File: src/rtl/data_tile_fetcher.sv
// Input-side tile fetcher: computes the slice base on prepare, then streams overlapping
// 4x4 stride-2 input tiles read as pixel pairs from the input buffer.
module data_tile_fetcher #(
  parameter int DW     = 16,
  parameter int ADDR_W = 21
) (
  input  logic                clk,
  input  logic                reset,
  input  logic                cfg_wen_i,
  input  logic [8:0]          total_width_i,
  input  logic [8:0]          total_height_i,
  input  logic [3:0]          data_id_i,
  input  logic                data_prepare_i,
  input  logic                data_start_i,
  output logic                data_ready_o,
  output logic                data_complete_o,
  output logic                mem_ren_o,
  output logic [ADDR_W-1:0]   mem_addr_o,
  input  logic [2*DW-1:0]     mem_rdata_i,
  output logic [16*DW-1:0]    tile_o,
  output logic                tile_valid_o,
  output logic                tile_last_o
);

  typedef enum logic [2:0] {S_IDLE, S_PREP1, S_PREP2, S_READY, S_RUN, S_DONE} state_t;

  state_t              state_q;
  logic [8:0]          width_q, height_q;
  logic [3:0]          id_q;
  logic [16:0]         plane_q;
  logic [ADDR_W-1:0]   base_q, line_addr_q, tile_addr_q, row_addr_q, addr_q;
  logic [8:0]          tr_q, tc_q;
  logic [1:0]          r_q;
  logic                k_q;
  logic                start_prev_q, ren_q, ready_q, complete_q;
  logic                rd_vld_p1_q, rd_last_p1_q;
  logic [2:0]          rd_slot_p1_q;
  logic [2*DW-1:0]     work_q [7];
  logic [16*DW-1:0]    tile_q;
  logic                tile_valid_q, tile_last_q;

  logic [ADDR_W-1:0]   half_w, width_w;
  logic                start_edge, col_end, row_end, last_rd;

  assign half_w     = ADDR_W'(width_q[8:1]);
  assign width_w    = ADDR_W'(width_q);
  assign start_edge = data_start_i && !start_prev_q;
  assign col_end    = (tc_q == width_q - 9'd4);
  assign row_end    = (tr_q == height_q - 9'd4);
  assign last_rd    = (r_q == 2'd3) && k_q && col_end && row_end;

  always_ff @(posedge clk or posedge reset) begin
    if (reset) begin
      state_q      <= S_IDLE;
      width_q      <= '0;
      height_q     <= '0;
      id_q         <= '0;
      plane_q      <= '0;
      base_q       <= '0;
      line_addr_q  <= '0;
      tile_addr_q  <= '0;
      row_addr_q   <= '0;
      addr_q       <= '0;
      tr_q         <= '0;
      tc_q         <= '0;
      r_q          <= '0;
      k_q          <= 1'b0;
      start_prev_q <= 1'b0;
      ren_q        <= 1'b0;
      ready_q      <= 1'b0;
      complete_q   <= 1'b0;
      rd_vld_p1_q  <= 1'b0;
      rd_last_p1_q <= 1'b0;
      rd_slot_p1_q <= '0;
      tile_q       <= '0;
      tile_valid_q <= 1'b0;
      tile_last_q  <= 1'b0;
    end else begin
      start_prev_q <= data_start_i;
      tile_valid_q <= 1'b0;
      tile_last_q  <= 1'b0;

      // p1: read data returns one cycle after the read was issued
      rd_vld_p1_q  <= ren_q;
      rd_slot_p1_q <= {r_q, k_q};
      rd_last_p1_q <= ren_q && last_rd;

      // output stage: the final pair completes the tile straight from the bus
      if (rd_vld_p1_q && rd_slot_p1_q == 3'd7) begin
        tile_q       <= {mem_rdata_i, work_q[6], work_q[5], work_q[4], work_q[3],
                         work_q[2], work_q[1], work_q[0]};
        tile_valid_q <= 1'b1;
        tile_last_q  <= rd_last_p1_q;
      end

      case (state_q)
        S_IDLE, S_DONE: begin
          if (cfg_wen_i) begin
            width_q  <= total_width_i;
            height_q <= total_height_i;
          end
          if (data_prepare_i) begin
            id_q       <= data_id_i;
            complete_q <= 1'b0;
            state_q    <= S_PREP1;
          end
        end
        S_PREP1: begin
          plane_q <= 17'(height_q) * 17'(width_q[8:1]);
          state_q <= S_PREP2;
        end
        S_PREP2: begin
          base_q  <= ADDR_W'(id_q) * ADDR_W'(plane_q);
          ready_q <= 1'b1;
          state_q <= S_READY;
        end
        S_READY: begin
          if (start_edge) begin
            state_q     <= S_RUN;
            ready_q     <= 1'b0;
            ren_q       <= 1'b1;
            addr_q      <= base_q;
            line_addr_q <= base_q;
            tile_addr_q <= base_q;
            row_addr_q  <= base_q;
            tr_q        <= '0;
            tc_q        <= '0;
            r_q         <= '0;
            k_q         <= 1'b0;
          end else if (data_prepare_i) begin
            id_q    <= data_id_i;
            ready_q <= 1'b0;
            state_q <= S_PREP1;
          end
        end
        S_RUN: begin
          // address walk is incremental: pair, then row, then tile column, then tile row
          if (ren_q) begin
            if (!k_q) begin
              k_q    <= 1'b1;
              addr_q <= addr_q + ADDR_W'(1);
            end else if (r_q != 2'd3) begin
              r_q        <= r_q + 2'd1;
              k_q        <= 1'b0;
              addr_q     <= row_addr_q + half_w;
              row_addr_q <= row_addr_q + half_w;
            end else if (!col_end) begin
              tc_q        <= tc_q + 9'd2;
              r_q         <= '0;
              k_q         <= 1'b0;
              tile_addr_q <= tile_addr_q + ADDR_W'(1);
              row_addr_q  <= tile_addr_q + ADDR_W'(1);
              addr_q      <= tile_addr_q + ADDR_W'(1);
            end else if (!row_end) begin
              tr_q        <= tr_q + 9'd2;
              tc_q        <= '0;
              r_q         <= '0;
              k_q         <= 1'b0;
              line_addr_q <= line_addr_q + width_w;
              tile_addr_q <= line_addr_q + width_w;
              row_addr_q  <= line_addr_q + width_w;
              addr_q      <= line_addr_q + width_w;
            end else begin
              ren_q <= 1'b0;
            end
          end
          if (tile_valid_q && tile_last_q) begin
            state_q    <= S_DONE;
            complete_q <= 1'b1;
          end
        end
        default: state_q <= S_IDLE;
      endcase
    end
  end

  // p1 capture of the first seven pairs of the tile in progress
  always_ff @(posedge clk) begin
    if (rd_vld_p1_q && rd_slot_p1_q != 3'd7) begin
      work_q[rd_slot_p1_q] <= mem_rdata_i;
    end
  end

  assign data_ready_o    = ready_q;
  assign data_complete_o = complete_q;
  assign mem_ren_o       = ren_q;
  assign mem_addr_o      = addr_q;
  assign tile_o          = tile_q;
  assign tile_valid_o    = tile_valid_q;
  assign tile_last_o     = tile_last_q;

endmodule

File: config.mk
export PLATFORM = ihp-sg13g2
export DESIGN_NAME = data_tile_fetcher
export DESIGN_NICKNAME = d
export VERILOG_FILES = /design/src/rtl/data_tile_fetcher.sv
export SDC_FILE = /design/constraint.sdc
export NUM_CORES = 2
export LEC_CHECK = 0
export ABC_AREA = 1
export BUFFER_PORTS_ARGS = -buffer_cell sg13g2_buf_2
export CORE_ASPECT_RATIO = 0.7
export CORE_UTILIZATION = 45
export CTS_BUF_LIST = sg13g2_buf_16
export CTS_CLUSTER_DIAMETER = 40
export DETAILED_ROUTE_END_ITERATION = 12
export PLACE_DENSITY = 0.71
export SKIP_CTS_REPAIR_TIMING = 1
export SLEW_MARGIN = 20
export SYNTH_ARGS = -nofsm -noshare
export SYNTH_HDL_FRONTEND = slang
export SYNTH_SLANG_ARGS = --single-unit
export TNS_END_PERCENT = 1
File: constraint.sdc
create_clock -name clk -period 11.6 [get_ports clk]
set_input_delay 1.16 -clock clk [delete_from_list [all_inputs] [get_ports clk]]
set_output_delay 1.16 -clock clk [all_outputs]
set_load 0.01 [all_outputs]
; Yosys cells after proc, flatten, opt, wreduce, memory -nomap -nowiden
; Memories as Yosys holds them, arrays and structs flattened. A register that Yosys moved wholly into a read port is not among the register bits.
; Index checks and enable logic that the tools add are counted.
[totals]
register_bits = 435
ramBits = 224
input_bits = 59
wordCells = 154
n_memories = 1
[classes]
add_sub_neg = 9
multipliers = 2
eq_ne = 24
mux = 69
reduce_logical = 25
[memory_table]
columns = memory, words, word_bits, read_ports, rd_clocked_by_memory_dff, wr, line_no
row1 = work_q, 7, 32, 7, 7, 1, 38  ; logic [2*DW-1:0] work_q [7];
[ops]
columns = operator, n
row1 = 21-bit 2-to-1 mux, 15
row2 = 21-bit case mux with 2 select lines, 4
row3 = 9-bit 2-to-1 mux, 11
row4 = 21-bit by 1-bit adder with 21-bit output (second input constant), 2
row5 = 9-bit case mux with 2 select lines, 2
row6 = 21-bit by 8-bit adder with 21-bit output, 1
row7 = 21-bit by 9-bit adder with 21-bit output, 1
row8 = 4-bit by 17-bit multiplier with 21-bit output, 1
row9 = 2-bit inequality test (second input constant), 10
row10 = 1-bit 2-to-1 mux, 19
row11 = 9-bit by 2-bit adder with 9-bit output (second input constant), 2
row12 = 9-bit == test, 2
row13 = 9-bit by 3-bit subtractor with 9-bit output (second input constant), 2
row14 = 9-bit by 8-bit multiplier with 17-bit output, 1
row15 = 3-bit case mux with 5 select lines, 1
row16 = 2-bit 2-to-1 mux, 6
row17 = 3-bit == test (second input constant), 3
row18 = 3-bit 2-to-1 mux, 3
row19 = 3-bit inequality test (second input constant), 3
row20 = 1-bit logical AND, 8
row21 = 4-bit 2-to-1 mux, 2
row22 = 1-bit case mux with 2 select lines, 4
row23 = 4-bit case mux with 2 select lines, 1
row24 = 2-bit AND reduction, 4
row25 = other kinds (16), 21

; Depth between registers and ports, before layout
[depth]
word_depth = 8
mapped_depth = 34
mapped_depth_nobuf = 33

; Least setup slack after synthesis
; Ideal clock, no wire load.
[synth_timing]
path_kind = input port to flip-flop
start = in data_start_i
end = reg tc_q[8]
setup_time_ns = 0.128
arrival_ns = 2.176
t_required_ns = 11.472
setup_slack_ns = 9.296
stages = 12
n_path_buf = 2
cell_sequence = nand3_1 buf_1 o21ai_1 inv_1 nor2_1 nand2_1 nor2_1 buf_1 inv_1 nor2_1 nand2_1 o21ai_1
[synth_between]
elab_chain_len = 3
[synth_lines]
columns = item, line_no
row1 = from (decl), 14  ; input logic data_start_i,
row2 = 1-bit logical AND, 47  ; assign start_edge = data_start_i && !start_prev_q;
row3 = 2-bit inequality test (no line), n/a
row4 = 6-bit AND reduction (no line), n/a
row5 = to (signal assigned), 148  ; tc_q <= tc_q + 9'd2;
row6 = to (decl), 32  ; logic [8:0] tr_q, tc_q;
; Every way passes these cells.
; A chain may end at the register's enable or synchronous reset.

; Worst setup path in the final report
[layout_timing]
start = reg width_q[2]
end = reg addr_q[19] (netlist: mem_addr_o[19])
[layout_between]
elab_chain_len = 7
[layout_lines]
columns = item, line_no
row1 = from (decl), 28  ; logic [8:0] width_q, height_q;
row2 = from (signal assigned), 99  ; width_q <= total_width_i;
row3 = 21-bit by 9-bit adder with 21-bit output or 9-bit by 3-bit subtractor with 9-bit output (tied branches), "162, 48"
row4 = 21-bit 2-to-1 mux or 9-bit == test (tied branches), "154, 48"
row5 = 21-bit 2-to-1 mux, 147  ; end else if (!col_end) begin
row6 = 21-bit 2-to-1 mux, 142  ; end else if (r_q != 2'd3) begin
row7 = 21-bit 2-to-1 mux, 139  ; if (!k_q) begin
row8 = 21-bit 2-to-1 mux, 138  ; if (ren_q) begin
row9 = 21-bit case mux with 2 select lines, 96  ; case (state_q)
row10 = to (signal assigned), 141  ; addr_q <= addr_q + ADDR_W'(1);
row11 = to (signal assigned), 145  ; addr_q <= row_addr_q + half_w;
row12 = to (signal assigned), 153  ; addr_q <= tile_addr_q + ADDR_W'(1);
row13 = to (decl), 31  ; logic [ADDR_W-1:0] base_q, line_addr_q, tile_addr_q, row_addr_q, addr_q;
; Several ways; a longest one is shown, not always the timed one. The select of a mux whose other input is x is not followed.

==> reports/qor.yml <==
global_routing:
  grt_max_degree: 17
  gr-total-overflow: 0
  track_usage_pct: 10.3
  antenna_found_initial: 0
  grt_pass1_vias: 26398
  grt_pass1_wl_um: 193000
sta:
  relSlewSlack_pct: 76.5
  setup_tns_ns: 0
  drv_fanout: 1
  fin_skew_ns: 0.0128
  slew_viol_final: 0
  final-hold-violation-count: 0
  min_period_over_period_pct: 28.2
  max_freq_mhz: 306
  min_period_ns: 3.27
  tightest_slew_ns: 0.590
  rsz0062_at_grt: "no"
  setup_viol: 0
synth:
  ys.flop_type: "dfrbpq_1"
  synth_seq_cells: 657
  ys_warn_count: 1
  synth_cell_types: 37
  syn-cell-area_um2: 59400
  syn_inst: 3541
  seq_area_frac_synth_pct: 54.2
  syn_area_per_cell_um2: 16.8
clock_network:
  clock_latency_ns: 0.35
  cts_made_buffers: 123
  cts_max_path_buffers: 3
  tritoncts: "done"
  cts.sinks: 657
  clockRootBuffer: "buf_16"
  h-tree-depth: 4
  clkSlewWorstSetupHoldPaths_ns: 0.02
critical_path:
  worstPathMaxFanout: 8
  reg2regPathDepth: 21
  startpoint_type: "flop"
  setup.worst_path.start: "width_q[2]"
  reg2reg_from: "width_q[2]"
  required_ns: 11.83
  worstPathArrival_ns: 3.49
  crit_path_end_kind: "flop"
  criticalPathCategory: "flop to flop"
worst_hold_path:
  hold_path.class: "flop to flop"
  hold_depth: 0
  hp-start: "r_q[1]"
drt:
  postRouteWirelength_um: 130000
  drt_drc_violations_left: 0
  drt-metal2-wl_um: 65200
  metal4_length_um: 4150
  antenna_left: 0
  avgRoutedWirePerCell_um: 29.6
  routed-via-count: 25864
  drt-pass1-iter-count: 4
  drt-initial-drc-count: 1304
  top_layer_used: "Metal5"
  dr_wl_metal3_um: 60100
  avgViaCountPerCell: 5.91
die:
  core_area_um2: 131000
  n_tap_cell: 0
  die_x_um: 469
  fp.dieH_um: 339
  initial_core_util_pct: 45.3
  io_pins: 341
  die_area_um2: 159000
  placementRows: 80
job:
  maxCapViolCount: 0
final_layout:
  mostFrequentLayoutCell: "dfrbpq_1"
  drive_gt1_share_pct: 14.2
  n_antenna_cell: 0
  area_growth_pct: 19.2
  final_cell_mix: "dfrbpq_1 (657), nand2_1 (608), inv_1 (349), o21ai_1 (349), buf_2 (340)"
  fin_nets: 4364
run_status:
  violations: "fanout limit"
  outcome: "finished, violations left"
placed_design:
  hpwl_um: 102000
  numPortBuffers: 340
  gp_congestion: 0.499
==> worst max-delay path, cell delays in order (launching register included) <==
cell      delay, ns
dfrbpq_1       0.26
buf_1          0.24
xor2_1         0.19
nand2_2        0.07
o21ai_1        0.07
o21ai_1        0.14
a21oi_2        0.11
a21oi_2        0.10
a21oi_2        0.09
o21ai_1        0.12
nand2_2        0.06
nand4_1        0.33
nor3_2         0.18
nand4_1        0.29
nor3_2         0.24
nand2_2        0.11
nor2_2         0.10
xnor2_1        0.09
o21ai_1        0.18
nand2_2        0.08
nand2_2        0.04
a21oi_2        0.05
==> routing by layer <==
layer   GRT usage [%]  up-vias
Metal5              0        -
Metal4          0.306        9
Metal3           17.6      506
Metal2           23.9    11975
Metal1              -    13374
==> cell type report <==
type / instances / area [µm²]
repair buffers: 608 / 5030
inverters: 346 / 1940
fillers: 7072 / 60400
multi-input cells: 2345 / 23300
clock inverters: 56 / 423
tie cells: 224 / 1630
clock buffers: 139 / 6310
flip-flops and latches: 657 / 32200
==> final timing paths <==
kind,endpoint,slack [ns]
max,mem_addr_o[19],8.33
min,rd_slot_p1_q[2],0.24
max reg2reg,mem_addr_o[19],8.33
min reg2reg,rd_slot_p1_q[2],0.24
max in group asynchronous,height_q[5],8.82
min in group asynchronous,tile_o[49],1.36
==> flip-flops by register name (all words and copies together) (netlist names), 9 cells and up <==
register,cells
width_q,9
tile_o,256
plane_q,17
base_q,21
line_addr_q,21
height_q,9
row_addr_q,21
mem_addr_o,21
work_q,224
tile_addr_q,21
==> logic make-up after synthesis <==
kind of cell    after synthesis  share of synthesized area (%)
simple gates               1252                           16.7
flops                       657                           54.2
compound gates              645                           10.2
buf+inv                     538                           6.57
mux                         235                           7.17
xor+xnor                    213                           5.20
other cells                   1                         0.0122
==> synthesized netlist by cell type, types with 5 or more instances <==
master	n	area share, %
o21ai_1	349	5.3
a21o_1	12	0.26
nand2b_1	34	0.52
buf_2	17	0.26
mux2_1	235	7.2
buf_8	19	0.75
xnor2_1	133	3.2
nor4_1	6	0.11
nor2_1	318	3.9
inv_1	326	3.0
a22oi_1	69	1.3
nor3_1	38	0.58
nand4_1	8	0.15
buf_4	10	0.24
nand2_2	51	0.93
a21oi_2	9	0.22
and2_1	13	0.20
nand2_1	608	7.4
xor2_1	80	2.0
nor2b_1	54	0.82
buf_1	141	1.7
a21oi_1	205	3.1
nor2_2	21	0.38
dfrbpq_1	657	54
inv_4	5	0.092
inv_2	15	0.18
nand3_1	86	1.3
==> metrics by stage <==
stage | util, % | instance area, µm² | setup WS, ns | hold slack, ns | instances
floorplan | - | 61100 | 2.95 | 0.191 | 3764
global placement | 48.9 | 64100 | 8.28 | 0.229 | 4180
detailed placement | 48.9 | 64100 | 8.23 | 0.228 | 4180
CTS | 54.0 | 70800 | 8.39 | 0.239 | 4375
global route | 54.0 | 70800 | 8.09 | 0.248 | 4375
finish | 54.0 | 70800 | 8.33 | 0.238 | 4375
Power is left out: the tool's default activity adds up to more than one toggle a clock period on the data nets, which glitch-free logic cannot reach.
